--- src/rtl/tick_rate_detector_pkg.sv ---
// Shared definitions for the tick rate detector: FSM states and the code-to-interval table.
// The interval table mirrors the clock-enable divider's period table.
package tick_rate_detector_pkg;

  localparam int unsigned P0_CYCLES          = 100;
  localparam int unsigned P1_CYCLES          = 1000;
  localparam int unsigned P2_CYCLES          = 5000;
  localparam int unsigned P3_CYCLES          = 20000;
  localparam int unsigned DEFAULT_LOCK_COUNT = 4;
  localparam int unsigned DEFAULT_TIMEOUT    = 65535;

  typedef enum logic [1:0] {
    IDLE    = 2'd0,
    MEASURE = 2'd1,
    LOCKED  = 2'd2
  } state_t;

  typedef struct packed {
    logic       valid;
    logic [1:0] code;
  } code_t;

  // Exact match of an interval against the table; no match reports code 00, invalid.
  function automatic code_t code_lookup(input logic [31:0] interval,
                                        input logic [31:0] p0, input logic [31:0] p1,
                                        input logic [31:0] p2, input logic [31:0] p3);
    code_t r;
    r = '{valid: 1'b0, code: 2'b00};
    if (interval == p0)      r = '{valid: 1'b1, code: 2'b00};
    else if (interval == p1) r = '{valid: 1'b1, code: 2'b01};
    else if (interval == p2) r = '{valid: 1'b1, code: 2'b10};
    else if (interval == p3) r = '{valid: 1'b1, code: 2'b11};
    return r;
  endfunction

endpackage

--- src/rtl/tick_rate_detector_if.sv ---
// Tick input and lock/status outputs of the tick rate detector.
// master = tick source / status consumer, slave = detector.
interface tick_rate_detector_if;
  logic        tick_in;
  logic        locked;
  logic [31:0] period;
  logic [1:0]  freq_code;
  logic        code_valid;
  logic        lost;

  modport master (output tick_in, input locked, period, freq_code, code_valid, lost);
  modport slave  (input tick_in, output locked, period, freq_code, code_valid, lost);
endinterface

--- src/rtl/tick_rate_detector_interval_counter.sv ---
// Saturating cycle counter reloaded with 1 on every tick; measured is the count before the reload.
// timeout flags the saturation value so the FSM can drop back to IDLE.
module tick_interval_counter #(
  parameter int unsigned TIMEOUT = 65535
) (
  input  logic        clk,
  input  logic        rst,
  input  logic        tick,
  output logic [31:0] measured,
  output logic        timeout
);

  logic [31:0] cnt;

  always_ff @(posedge clk or posedge rst) begin
    if (rst) begin
      cnt <= '0;
    end else if (tick) begin
      cnt <= 32'd1;
    end else if (cnt != 32'(TIMEOUT)) begin
      cnt <= cnt + 32'd1;
    end
  end

  assign measured = cnt;
  assign timeout  = (cnt == 32'(TIMEOUT));

endmodule

--- src/rtl/tick_rate_detector.sv ---
// Recovers the interval of a single-cycle tick train, declares lock after LOCK_COUNT equal
// intervals, maps the locked interval to a 2-bit frequency code and pulses lost on lock drop.
module tick_rate_detector
  import tick_rate_detector_pkg::*;
#(
  parameter int unsigned P0         = P0_CYCLES,
  parameter int unsigned P1         = P1_CYCLES,
  parameter int unsigned P2         = P2_CYCLES,
  parameter int unsigned P3         = P3_CYCLES,
  parameter int unsigned LOCK_COUNT = DEFAULT_LOCK_COUNT,
  parameter int unsigned TIMEOUT    = DEFAULT_TIMEOUT
) (
  input  logic                 clk,
  input  logic                 rst,
  tick_rate_detector_if.slave  bus
);

  logic [31:0] measured;
  logic        timeout;

  tick_interval_counter #(.TIMEOUT(TIMEOUT)) u_interval_counter (
    .clk      (clk),
    .rst      (rst),
    .tick     (bus.tick_in),
    .measured (measured),
    .timeout  (timeout)
  );

  state_t      state, state_n;
  logic [31:0] last_q, last_n;
  logic [3:0]  match_q, match_n;
  logic        locked_q, locked_n;
  logic [31:0] period_q, period_n;
  logic [1:0]  code_q, code_n;
  logic        valid_q, valid_n;
  logic        lost_q, lost_n;
  code_t       hit;

  always_ff @(posedge clk or posedge rst) begin
    if (rst) begin
      state    <= IDLE;
      last_q   <= '0;
      match_q  <= '0;
      locked_q <= 1'b0;
      period_q <= '0;
      code_q   <= 2'b00;
      valid_q  <= 1'b0;
      lost_q   <= 1'b0;
    end else begin
      state    <= state_n;
      last_q   <= last_n;
      match_q  <= match_n;
      locked_q <= locked_n;
      period_q <= period_n;
      code_q   <= code_n;
      valid_q  <= valid_n;
      lost_q   <= lost_n;
    end
  end

  always_comb begin
    state_n  = state;
    last_n   = last_q;
    match_n  = match_q;
    locked_n = locked_q;
    period_n = period_q;
    code_n   = code_q;
    valid_n  = valid_q;
    lost_n   = 1'b0;
    hit      = '{valid: 1'b0, code: 2'b00};

    case (state)
      IDLE: begin
        if (bus.tick_in) begin
          match_n = '0;
          state_n = MEASURE;
        end
      end
      MEASURE: begin
        // A tick coinciding with timeout is still a measurement (measured == TIMEOUT).
        if (bus.tick_in) begin
          if (match_q == 4'd0 || measured != last_q) begin
            last_n  = measured;
            match_n = 4'd1;
          end else begin
            match_n = match_q + 4'd1;
          end
          if (match_n == 4'(LOCK_COUNT)) begin
            hit      = code_lookup(last_n, 32'(P0), 32'(P1), 32'(P2), 32'(P3));
            state_n  = LOCKED;
            locked_n = 1'b1;
            period_n = last_n;
            code_n   = hit.code;
            valid_n  = hit.valid;
          end
        end else if (timeout) begin
          state_n = IDLE;
          match_n = '0;
        end
      end
      LOCKED: begin
        if (bus.tick_in) begin
          if (measured != period_q) begin
            state_n  = MEASURE;
            last_n   = measured;
            match_n  = 4'd1;
            locked_n = 1'b0;
            valid_n  = 1'b0;
            lost_n   = 1'b1;
          end
        end else if (timeout) begin
          state_n  = IDLE;
          match_n  = '0;
          locked_n = 1'b0;
          valid_n  = 1'b0;
          lost_n   = 1'b1;
        end
      end
      default: begin
        state_n = IDLE;
        match_n = '0;
      end
    endcase
  end

  assign bus.locked     = locked_q;
  assign bus.period     = period_q;
  assign bus.freq_code  = code_q;
  assign bus.code_valid = valid_q;
  assign bus.lost       = lost_q;

endmodule

--- src/flat_wrapper.sv ---
// flat-port wrapper written by rule: the top's interface ports become plain ports
module tick_rate_detector_flat import tick_rate_detector_pkg::*;
#(
  parameter int unsigned P0         = P0_CYCLES,
  parameter int unsigned P1         = P1_CYCLES,
  parameter int unsigned P2         = P2_CYCLES,
  parameter int unsigned P3         = P3_CYCLES,
  parameter int unsigned LOCK_COUNT = DEFAULT_LOCK_COUNT,
  parameter int unsigned TIMEOUT    = DEFAULT_TIMEOUT
)
  (clk, rst, bus_tick_in, bus_locked, bus_period, bus_freq_code, bus_code_valid, bus_lost);
  tick_rate_detector_if bus_i ();
  input  logic clk;
  input  logic rst;
  input wire logic [$bits(bus_i.tick_in)-1:0] bus_tick_in;
  output wire logic [$bits(bus_i.locked)-1:0] bus_locked;
  output wire logic [$bits(bus_i.period)-1:0] bus_period;
  output wire logic [$bits(bus_i.freq_code)-1:0] bus_freq_code;
  output wire logic [$bits(bus_i.code_valid)-1:0] bus_code_valid;
  output wire logic [$bits(bus_i.lost)-1:0] bus_lost;
  assign bus_i.tick_in = bus_tick_in;
  assign bus_locked = bus_i.locked;
  assign bus_period = bus_i.period;
  assign bus_freq_code = bus_i.freq_code;
  assign bus_code_valid = bus_i.code_valid;
  assign bus_lost = bus_i.lost;
  tick_rate_detector #(.P0(P0), .P1(P1), .P2(P2), .P3(P3), .LOCK_COUNT(LOCK_COUNT), .TIMEOUT(TIMEOUT)) u_core (.clk(clk), .rst(rst), .bus(bus_i));
endmodule
--- config.mk ---
export PLATFORM = ihp-sg13g2
export DESIGN_NAME = tick_rate_detector_flat
export DESIGN_NICKNAME = d
export VERILOG_FILES = /design/src/rtl/tick_rate_detector_pkg.sv /design/src/rtl/tick_rate_detector_if.sv /design/src/rtl/tick_rate_detector_interval_counter.sv /design/src/rtl/tick_rate_detector.sv /design/src/flat_wrapper.sv
export SDC_FILE = /design/constraint.sdc
export NUM_CORES = 1
export LEC_CHECK = 0
export BUFFER_PORTS_ARGS = -buffer_cell sg13g2_buf_1
export CORE_UTILIZATION = 39
export DETAILED_ROUTE_END_ITERATION = 7
export PLACE_DENSITY_LB_ADDON = 0.05
export SYNTH_ARGS = -nofsm -noshare
export SYNTH_HDL_FRONTEND = slang
export SYNTH_HIERARCHICAL = 1
export SYNTH_SLANG_ARGS = --single-unit
--- constraint.sdc ---
create_clock -name clk -period 3.05 [get_ports clk]
set_input_delay 0.61 -clock clk [delete_from_list [all_inputs] [get_ports clk]]
set_output_delay 0.61 -clock clk [all_outputs]
set_load 0.05 [all_outputs]
Word level (Yosys, flattened, before mapping)

Index checks and enable logic that the tools add are counted.
Widths: inputs -> output; s select.

Add/sub/neg operators: 2
Equal/unequal tests: 19
Mux-type cells: 42
Reduce and logical (&&, ||, !) cells: 10

Operators with widths:

| kind                  | count |
|---|---|
| $mux 32               | 8 |
| $ne 32x32->1          | 2 |
| $pmux 32 s2           | 1 |
| $add 32x1->32 const B | 1 |
| $eq 32x10->1 const B  | 1 |
| $eq 32x13->1 const B  | 1 |
| $eq 32x15->1 const B  | 1 |
| $eq 32x16->1 const B  | 1 |
| $eq 32x7->1 const B   | 1 |
| $mux 4                | 8 |
| $ne 32x16->1 const B  | 1 |
| $mux 2                | 6 |
| $mux 3                | 4 |
| $pmux 4 s3            | 1 |
| $mux 1                | 11 |
| $ne 3x2->1 const B    | 3 |
| $ne 2x2->1 const B    | 3 |
| $pmux 2 s3            | 1 |
| $reduce_and 3->1      | 2 |
| $reduce_and 5->1      | 1 |
| $add 4x1->4 const B   | 1 |
| $eq 4x3->1 const B    | 1 |
| $logic_not 4->1       | 1 |
| $ne 2x1->1 const B    | 2 |
| 8 further kinds       | 10 |

Flip-flop bits (word level): 107
Bits of input ports: 3
Output and inout port bits: 37
Word-level logic and storage cells: 82

Longest topological paths before layout

Gate-level depths: netlist of run 1.

Depth after elaboration: 13
Gate-level depth with buffers: 11
Depth with buffers taken out: 8

Modules after synthesis

The synthesis of run 1 kept the hierarchy.

Modules (own cells, without submodules):

| module                | times used | cells an instance | area an instance (um2) |
|---|---|---|---|
| tick_rate_detector    | 1          | 439               | 8,260.4 |
| tick_interval_counter | 1          | 182               | 3,044.6 |

Worst setup path before layout of run 1

Ideal clock, no wire load.

Path type: input -> register
From: input port bus_tick_in
To: register u_core.period_q[14] (netlist: u_core/bus.period[14])
Arrival time: 1.596 ns
Path slack: 1.333 ns
Stages on the path: 8
Path buffers: 3
Path through: buf_1 -> inv_1 -> nor2_2 -> nand4_1 -> nand2b_1 -> buf_8 -> buf_16 -> mux2_1

Cells in the longest elaborated chain, start to end: 1

RTL lines:

| element                           | RTL line                 | source |
|---|---|---|
| start: declaration                | flat_wrapper.sv:15       | `input wire logic [$bits(bus_i.tick_in)-1:0] bus_tick_in;` |
| $reduce_and 3->1 (no source line) | n/a                      |  |
| end signal: assignment            | tick_rate_detector.sv:54 | `period_q <= period_n;` |
| end: declaration                  | tick_rate_detector.sv:33 | `logic [31:0] period_q, period_n;` |

No other way between the ends.
A chain may end at the register's enable or synchronous reset.

Worst setup path in the final report of run 1

From: register u_core.u_interval_counter.cnt[2] (netlist: u_core/u_interval_counter/measured[2])
To: register u_core.u_interval_counter.cnt[4] (netlist: u_core/u_interval_counter/measured[4])

Cells in the longest elaborated chain, start to end: 3

RTL lines:

| element                  | RTL line                                  | source |
|---|---|---|
| start: declaration       | tick_rate_detector_interval_counter.sv:13 | `logic [31:0] cnt;` |
| start signal: assignment | tick_rate_detector_interval_counter.sv:21 | `cnt <= cnt + 32'd1;` |
| $add 32x1->32            | tick_rate_detector_interval_counter.sv:21 |  |
| $mux 32                  | tick_rate_detector_interval_counter.sv:20 | `end else if (cnt != 32'(TIMEOUT)) begin` |
| $mux 32                  | tick_rate_detector_interval_counter.sv:18 | `end else if (tick) begin` |

Several ways; a longest one is shown, not always the timed one. The select of a mux whose other input is x is not followed.

==> results of run 1 <==
routing by layer:
metal   global-route usage  wire length, µm  up-vias
Metal3              0.1264            10730       95
Metal4           0.0007382              714        0
Metal2              0.1879            11820     2261
Metal1                   -                -     2428
Metal5                   0                0        -
Yosys cell counts (all sizes together), types with 2 or more instances:
cell    number  area (µm²)
nor2b        9       81.65
nor4        28       337.5
o21ai       17       154.2
nand4       23       250.4
nand2b      23       208.7
inv         19       105.2
mux2        69        1252
or4          2       29.03
a21oi       22       199.6
and3         3       38.10
nor2        31       228.6
or2          8       72.58
xor2        46       667.7
nand2       42       304.8
a21o         4       50.80
nand3       40       362.9
a22oi       16       173.6
xnor2       33       479.0
dfrbpq     107        5242
or3          9       114.3
and4         2       29.03
nand3b       6       76.20
and2         5       45.36
buf         44       678.6
nor3        12       108.9
cell usage in the layout, fill, tap and decap left out, types with 6 or more instances in the layout:
cell type  instances
nand3_1           40
nand3b_1           6
nor2b_1            9
xnor2_1           33
buf_1            112
inv_1             23
nor3_1            12
nand2_1           42
nor4_1            25
nand2b_1          23
nand4_1           23
a22oi_1           16
xor2_1            46
a21oi_1           22
buf_16            16
or3_1              9
dfrbpq_1         107
o21ai_1           17
mux2_1            69
nor2_1            30
or2_1              8
per-stage QoR:
stage | power (W) | util | cell area [µm²]
global route | 0.003405 | 0.4326 | 12230
global placement | 0.002125 | 0.4051 | 11450
CTS | 0.003334 | 0.4326 | 12230
floorplan | 0.002088 | - | 11310
finish | 0.003313 | 0.4326 | 12230
detailed placement | 0.002125 | 0.4051 | 11450
registers in the layout (all words and copies together), names as in the netlist:
signal,flops
u_core/bus.period,32
u_core/last_q,32
u_core/u_interval_counter/measured,32
u_core/match_q,4
u_core/bus.freq_code,2
u_core/state,2
u_core/bus.code_valid,1
u_core/bus.locked,1
u_core/bus.lost,1
how the worst max path moves through the flow:
stage                                                            startpoint                                           endpoint  slack [ns]  cells past startpoint
after floorplan                                                         rst                  u_core/bus.code_valid$_DFFE_PP0P_        0.93                      1
after global placement    u_core/u_interval_counter/measured[2]$_DFFE_PP0P_  u_core/u_interval_counter/measured[4]$_DFFE_PP0P_        0.73                      9
after detailed placement  u_core/u_interval_counter/measured[2]$_DFFE_PP0P_  u_core/u_interval_counter/measured[4]$_DFFE_PP0P_        0.77                      9
after CTS                 u_core/u_interval_counter/measured[9]$_DFFE_PP0P_                  u_core/bus.period[12]$_DFFE_PP0P_        0.76                      8
after global routing      u_core/u_interval_counter/measured[6]$_DFFE_PP0P_                  u_core/bus.period[12]$_DFFE_PP0P_        0.52                      8
final                     u_core/u_interval_counter/measured[2]$_DFFE_PP0P_  u_core/u_interval_counter/measured[4]$_DFFE_PP0P_        0.76                      9
power by group:
group | internal [W] | switching, W | total [W]
sequential | 0.00193 | 0.0000209 | 0.00195
clock | 0.000790 | 0.000416 | 0.00121
combinational | 0.0000597 | 0.0000996 | 0.000159
final cells by class:
cell class,count,area (µm²)
clock inverters,5,27.22
fillers,1694,16040
repair buffers,113,821.9
multi-input cells,451,5280
clock buffers,17,749.3
flip-flops and latches,107,5242
inverters,19,105.2
tightest hold or removal path: cells and delay by family (launching register included):
kind	cells	cell delay (ns)
flip-flops	1	0.18
AO/OA/AOI/OAI	1	0.05
buffers and inverters	1	0.03
cells by family (layout without fill, tap and decap cells):
kind of cell              after synthesis  count (layout)
muxes                                  69              69
xor gates and xnor gates               79              79
and+or+nand+nor                       243             243
AOI/OAI and AO/OA                      60              60
DFF                                   107             107
buffers and inverters                  63             154
==> impl_results.md, run 1 <==
- Status: complete, but fails checks
- Failing checks: max-fanout violations
- Leakage: 1064 nW
- Worst Hold Class: flop to flop
- Clk sinks: 107
- Crit Reg-Reg Startpoint: u_core/u_interval_counter/measured[2]$_DFFE_PP0P_
- Global Route Usage Sum: 0.07721
- Bufs on Longest Clock Path: 2
- DR WL/cell: 32.68 µm
- Die area: 0.04213 mm²
- GP Congestion: 0.4569
- Avg Inst Size Synth: 18.21 µm²
- Yosys warns: 5
- Area Overhead vs Synth: 8.136%
- DR vias: 4784
- CP max FO: 8
- Total Wirelength: 23.27 mm
- Routed Antenna Nets: 0
- Worst r2r path cells: 9
- Number of synthesized register bits: 107
- Vias in the first global route: 5122
- Avg Vias per Cell: 6.719
- Rel. slew slack: 0.7980
- Post-cts sizing count: 0
- Post-CTS repair timing setup buffer count: 0
- Final min period: 2.294 ns
- Slew Viols, Final: 0
- Count of buffer and inverter cells on the critical path: 4
- I/O Pins: 40
- Syn_nets: 624
- CP required: 3.22 ns
- Critical path endpoint category: flop
- Synth Flop Type: dfrbpq_1
- First DRT Iteration DRCs: 290
- Crit start category: flop
- Final setup viols: 0
- Setup ws final: 0.7557 ns
- Initial Utilization: 0.4000
- Post-synthesis cell area: 0.01131 mm²
- Rows: 44
- Initial antenna violation count: 0
- Synthesized instance count: 621
- Slowest stage cell, crit path: nor4_2
- Layout cell share with drive strength beyond 1: 0.03230
- Critical R2R Capture: u_core/u_interval_counter/measured[4]$_DFFE_PP0P_
- Sequential fraction of the synthesis area: 0.4637
- Max cap viols: 0
- Worst skew pair latency: 0.30 ns
- End of the worst hold path: u_core/bus.locked$_DFFE_PP0P_
- Setup WS pre-CTS: 0.7694 ns
- Tap cell count: 0
- Setup CP Type: flop to flop
- TritonCTS clock tree: done
- Root Driver: buf_8
- XOR/XNOR Fraction of Synth Area: 0.1014
- Die Y: 205.3 µm
- Worst path cell trace: buf_1 -> nand3_1 -> nor4_2 -> nand3b_1 -> inv_2 -> buf_1 -> buf_1 -> o21ai_1 -> a21oi_1
- Final cycle utilization of the critical path: 0.7522
- RSZ-0062 raised after global routing: false
- Fin. Hold Viols: 0
- Post-CTS Hold Buffers: 0
- Pre-antenna DRT Iters: 4
- DP Cell Count: 690
- Number of max-fanout violations in the final report: 1
- H-tree depth reported by CTS: 4
- Mux cell area share after synthesis: 0.1107
- R2R setup slack: 0.76 ns
- Grt ovf: 0
- Synth cell types: 33
- Layout Cells excl Fill: 712
- Worst Tran Pin Value: 0.5064 ns
- Fin Hold WS: 0.2886 ns
- Post-synthesis simple-gate area fraction: 0.2024
- Port Buffers: 39
- Largest family of logic cells by synthesized area: simple AND/OR/NAND/NOR gates
- Fmax: 435.9 MHz
- NumNets Final: 712
- Post-synthesis compound-gate area fraction: 0.05243
- Cts bufs inserted: 17
- Die X: 205.3 µm
- Most used cell, CP: buf_1
- Delay-heaviest family, CP: simple AND/OR/NAND/NOR gates
- Hold path startpoint: u_core/bus.locked$_DFFE_PP0P_
- Arrival time at the worst endpoint: 2.47 ns
- Total negative slack: 0 ns
- Cells on Worst Hold Path: 2
- Pin count of the biggest net entering global routing: 17
- Power per cell area: 271.0 mW/mm²
- Detailed placer's ending HPWL: 17.95 mm
- N_diodes: 0
- Drt drc: 0
- Max incr delay on CP: 0.42 ns
- Core footprint: 0.02826 mm²
- Worst-path clk slew: 0.03 ns
- Final Skew: 0.004333 ns
- Worst vdd ir: 0.002615 V
- First-pass GRT wire length: 36.47 mm
(Power assumes the default switching activity.)
==> run 2: changes to the inputs <==
==> constraint.sdc (replaced) <==
create_clock -name clk -period 2.1 [get_ports clk]
set_input_delay 0.42 -clock clk [delete_from_list [all_inputs] [get_ports clk]]
set_output_delay 0.42 -clock clk [all_outputs]
set_load 0.05 [all_outputs]
==> impl_results.md, run 2 (synthesis gave the netlist of run 1 again) <==
- Final cycle utilization of the critical path: 0.9231
- Slew Viols, Final: 0
- H-tree depth reported by CTS: 4
- Flop pwr share: 0.585
- GP Congestion: 0.4774
- Final Skew: 0.006333 ns
- Total Wirelength: 24.83 mm
- Pin count of the biggest net entering global routing: 17
- DR WL/cell: 33.51 µm
- Commonest non-fill, non-tap cell in the layout: buf_1
- Drt drc: 0
- Bufs on Longest Clock Path: 2
- Crit start category: flop
- Worst-path clk slew: 0.03 ns
- First DRT Iteration DRCs: 272
- Max cap viols: 0
- Tap cell count: 0
- Switching power: 0.0007909 W
- First-pass GRT wire length: 37.68 mm
- Post-CTS Hold Buffers: 0
- Initial antenna violation count: 0
- Setup ws final: 0.1615 ns
- RSZ-0062 raised after global routing: false
- Layout cell share with drive strength beyond 1: 0.04993
- DR vias: 4961
- Total negative slack: 0 ns
- Port Buffers: 39
- Slowest stage cell, crit path: dfrbpq_1
- Post-CTS repair timing setup buffer count: 0
- Area Overhead vs Synth: 10.94%
- Cts bufs inserted: 17
- Worst Hold Class: flop to flop
- Number of max-fanout violations in the final report: 1
- CP required: 2.27 ns
- Die Y: 205.3 µm
- Net Sw Frac: 0.1637
- Worst skew pair latency: 0.31 ns
- Die X: 205.3 µm
- Avg Vias per Cell: 6.695
- Metal4 WL post-DR: 596 µm
- Fill cell count: 1681
- Worst Tran Pin Value: 0.3949 ns
- Pre-antenna DRT Iters: 4
- Worst path cell trace: buf_1 -> nand4_1 -> nor4_2 -> nand3b_1 -> inv_2 -> buf_1 -> buf_1 -> o21ai_1 -> a21oi_1
- Max incr delay on CP: 0.28 ns
- Rel. slew slack: 0.8425
- Setup CP Type: flop to flop
- Clk sinks: 107
- Arrival time at the worst endpoint: 2.11 ns
- Power per cell area: 385.2 mW/mm²
- Internal power: 0.004039 W
- Most frequent cells in the layout: buf_1 (127), dfrbpq_1 (107), mux2_1 (69)
- Metal3 WL: 11.57 mm
- Vias in the first global route: 5183
- Fmax: 515.9 MHz
- I/O Pins: 40
- NumNets Final: 741
- Fin. Hold Viols: 0
- Detailed placer's ending HPWL: 19.38 mm
- CP max FO: 7
- Most used cell, CP: buf_1
- Initial Utilization: 0.4000
- Worst vdd ir: 0.01146 V
- Post-cts sizing count: 0
- Rows: 44
- Critical path endpoint category: flop
- TritonCTS clock tree: done
- Die area: 0.04213 mm²
- Comb pwr share: 0.051
- Setup WS pre-CTS: 0.1852 ns
- Final setup viols: 0
- Core footprint: 0.02826 mm²
- Status: complete, but fails checks
- Part of the power in the clock network: 0.364
- Leakage: 1050 nW
- Wl on Metal2: 12.66 mm
- N_diodes: 0
- Global Route Usage Sum: 0.08052
- Root Driver: buf_8
- Grt ovf: 0
- Routed Antenna Nets: 0
- Final min period: 1.938 ns
- Failing checks: max-fanout violations
==> run 2: cell count changes in the layout (fill, tap and decap cells not counted) <==
cell    before  now
buf_1      112  127
buf_16      16   17
buf_2        1    9
buf_4        0    3
buf_8        1    3
==> run 2: layout make-up <==
class | count | area (µm²) | share of cell area
timing repair buffer | 142 | 1139 | 0.09084
clock inverter | 5 | 27.22 | 0.002170
inverter | 19 | 105.2 | 0.008390
sequential | 107 | 5242 | 0.4179
clock buffer | 17 | 749.3 | 0.05974
multi-input combinational | 451 | 5280 | 0.4209
==> run 2: final timing paths <==
check                      slack (ns)  cells after the start                                                end                                              start
setup / recovery                 0.16                      9  u_core/u_interval_counter/measured[3]$_DFFE_PP0P_  u_core/u_interval_counter/measured[8]$_DFFE_PP0P_
max in group asynchronous        1.02                      4                       u_core/last_q[7]$_DFFE_PP0P_                                                rst
hold reg to reg                  0.29                      2                      u_core/bus.locked$_DFFE_PP0P_                      u_core/bus.locked$_DFFE_PP0P_
hold / removal                   0.29                      2                      u_core/bus.locked$_DFFE_PP0P_                      u_core/bus.locked$_DFFE_PP0P_
setup reg to reg                 0.16                      9  u_core/u_interval_counter/measured[3]$_DFFE_PP0P_  u_core/u_interval_counter/measured[8]$_DFFE_PP0P_
min in group asynchronous        0.37                      2  u_core/u_interval_counter/measured[3]$_DFFE_PP0P_                                                rst
==> run 2: through the flow <==
step / instance area, µm² / cells / hold slack [ns] / util / total power, W
after floorplan: 11310 / 621 / 0.2944 / - / 0.003033
after global placement: 11770 / 719 / 0.2866 / 0.4163 / 0.003099
after detailed placement: 11770 / 719 / 0.2895 / 0.4163 / 0.003100
after CTS: 12540 / 741 / 0.2987 / 0.4438 / 0.004869
after global routing: 12540 / 741 / 0.3217 / 0.4438 / 0.004969
final: 12540 / 741 / 0.2935 / 0.4438 / 0.004831
==> run 2: per-layer routing <==
| metal | track usage | vias to the layer above | part of all wire |
|---|---|---|---|
| Metal5 | 0 | - | 0.00012 |
| Metal4 | 0.001371 | 2 | 0.024 |
| Metal3 | 0.1333 | 111 | 0.47 |
| Metal2 | 0.1934 | 2353 | 0.51 |
| Metal1 | - | 2495 | - |
==> run 2: critical path, delay by kind of cell (launching register included) <==
kind / cells / cell delay (ns)
AO/OA/AOI/OAI: 2 / 0.18
buffers and inverters: 4 / 0.66
flip-flops: 1 / 0.28
AND/OR/NAND/NOR: 3 / 0.68
==> run 2: power by group through the flow <==
stage          registers, W  clock network [W]  logic, W
2_1_floorplan       0.00286                  0  0.000176
3_3_place_gp        0.00285                  0  0.000246
3_5_place_dp        0.00285                  0  0.000247
4_1_cts             0.00283            0.00179  0.000248
5_1_grt             0.00283            0.00187  0.000272
6_report            0.00283            0.00176  0.000248
==> run 3: changes to the inputs <==
--- a/config.mk
+++ b/config.mk
@@ -9,6 +9,8 @@
 export CORE_UTILIZATION = 39
 export DETAILED_ROUTE_END_ITERATION = 7
 export PLACE_DENSITY_LB_ADDON = 0.05
+export REMOVE_ABC_BUFFERS = 1
+export SETUP_SLACK_MARGIN = 0.2
 export SYNTH_ARGS = -nofsm -noshare
 export SYNTH_HDL_FRONTEND = slang
 export SYNTH_HIERARCHICAL = 1
==> impl_results.md, run 3 (synthesis gave the netlist of run 1 again) <==
- Die X: 205.3 µm
- Number of max-fanout violations in the final report: 1
- Worst path cell trace: buf_1 -> nand4_1 -> nor4_2 -> buf_1 -> buf_2 -> buf_2 -> nand4_1 -> xor2_1 -> nor2_1
- Part of the power in the clock network: 0.363
- Pin count of the biggest net entering global routing: 17
- Detailed placer's ending HPWL: 19.02 mm
- Worst skew pair latency: 0.30 ns
- Final cycle utilization of the critical path: 0.8558
- Most frequent cells in the layout: buf_1 (122), dfrbpq_1 (100), mux2_1 (69)
- Layout Cells excl Fill: 744
- First DRT Iteration DRCs: 173
- Final min period: 1.797 ns
- DP Cell Count: 715
- NumNets Final: 744
- Final setup viols: 0
- DR WL/cell: 32.53 µm
- Final Skew: 0.005187 ns
- Final total power: 0.004836 W
- Die area: 0.04213 mm²
- Worst vdd ir: 0.005752 V
- Worst-path clk slew: 0.03 ns
- First-pass GRT wire length: 37.25 mm
- I/O Pins: 40
- Post-DP Area: 0.01167 mm²
- Vias in the first global route: 5219
- Failing checks: max-fanout violations
- Fin. Hold Viols: 0
- Initial Utilization: 0.4000
- Total Wirelength: 24.20 mm
- Layout cell share with drive strength beyond 1: 0.07258
- Drt drc: 0
- Pre-antenna DRT Iters: 5
- Arrival time at the worst endpoint: 1.97 ns
- GP Congestion: 0.4738
- DR vias: 4931
- Fmax: 556.4 MHz
- Switching power: 0.0007883 W
- Worst Tran Pin Value: 0.3712 ns
- Grt ovf: 0
- CP required: 2.28 ns
- Crit start category: flop
- Setup CP Type: flop to flop
- Critical path endpoint category: flop
- Core footprint: 0.02826 mm²
- Die Y: 205.3 µm
- N_diodes: 0
- CP max FO: 8
- Cells on Worst Hold Path: 2
- Leakage: 1048 nW
- Total negative slack: 0 ns
- Avg Vias per Cell: 6.628
- H-tree depth reported by CTS: 4
- Routed Antenna Nets: 0
- Worst r2r path cells: 9
- Rel. slew slack: 0.8519
- Design area: 0.01256 mm²
- Status: complete, but fails checks
- Initial antenna violation count: 0
- Max cap viols: 0
- Post-CTS Hold Buffers: 0
- Power per cell area: 384.9 mW/mm²
- Internal power: 0.004046 W
- Tap cell count: 0
- Slowest stage cell, crit path: dfrbpq_1
- RSZ-0062 raised after global routing: true
- TritonCTS clock tree: done
- Global Route Usage Sum: 0.07920
- Port Buffers: 39
- Final Util: 0.4445
- Slew Viols, Final: 0
- Area Overhead vs Synth: 11.12%
- Clk sinks: 107
- Flop pwr share: 0.584
- Comb pwr share: 0.053
- Fill cell count: 1698
- Rows: 44
- Worst Hold Class: flop to flop
- Root Driver: buf_8
- Net Sw Frac: 0.1630
- Max incr delay on CP: 0.29 ns
- Cts bufs inserted: 17
- Bufs on Longest Clock Path: 2
- Commonest non-fill, non-tap cell in the layout: buf_1
## run 3: final timing paths
path / end / startpoint / slack, ns
min reg2reg: u_core/bus.locked$_DFFE_PP0P_ / u_core/bus.locked$_DFFE_PP0P_ / 0.28
min in group asynchronous: u_core/u_interval_counter/measured[15]$_DFFE_PP0P_ / rst / 0.49
max: u_core/u_interval_counter/measured[18]$_DFFE_PP0P_ / u_core/u_interval_counter/measured[9]$_DFFE_PP0P_ / 0.30
max reg2reg: u_core/u_interval_counter/measured[18]$_DFFE_PP0P_ / u_core/u_interval_counter/measured[9]$_DFFE_PP0P_ / 0.30
max in group asynchronous: u_core/match_q[2]$_DFFE_PP0P_ / rst / 1.04
min: u_core/bus.locked$_DFFE_PP0P_ / u_core/bus.locked$_DFFE_PP0P_ / 0.28
## run 3: worst max-delay path, delay by kind of cell, from the launching register on
family        cells  cell delay, ns
xor+xnor          1            0.14
buf+inv           4            0.63
flops             1            0.29
simple gates      4            0.60
## run 3: timing repair
action / in CTS / in global routing
gates resized for setup: 3 / 14
setup buffers: 0 / 7
cloned: 0 / 0
pin swaps: 1 / 8
endpoints found under the setup margin: 12 / 78
## run 3: per-layer routing
layer,GRT usage,up-vias,wire length (µm)
Metal2,0.1941,2328,12700
Metal1,-,2498,-
Metal5,0,-,0
Metal3,0.1292,105,11030
Metal4,0,0,475
## run 3: area by class of cell
type	count	area [µm²]	area share
Clock buffer	17	749.3	0.05965
Sequential cell	107	5255	0.4183
Timing Repair Buffer	145	1130	0.08998
Clock inverter	5	27.22	0.002166
Inverter	19	105.2	0.008377
Multi-Input combinational cell	451	5296	0.4216
## run 3: power groups by stage
stage	logic, W	clock network, W	registers [W]
floorplan	0.000138	0	0.00287
global placement	0.000243	0	0.00285
detailed placement	0.000246	0	0.00285
CTS	0.000248	0.00179	0.00283
global route	0.000281	0.00187	0.00283
finish	0.000255	0.00175	0.00283
## run 3: stage by stage
step                      setup WS [ns]  hold slack [ns]
final                            0.3028           0.2839
after global routing             0.1723           0.3015
after CTS                        0.2064           0.2893
after detailed placement         0.1490           0.2801
after global placement           0.1234           0.2748
after floorplan                 -0.4673           0.3071
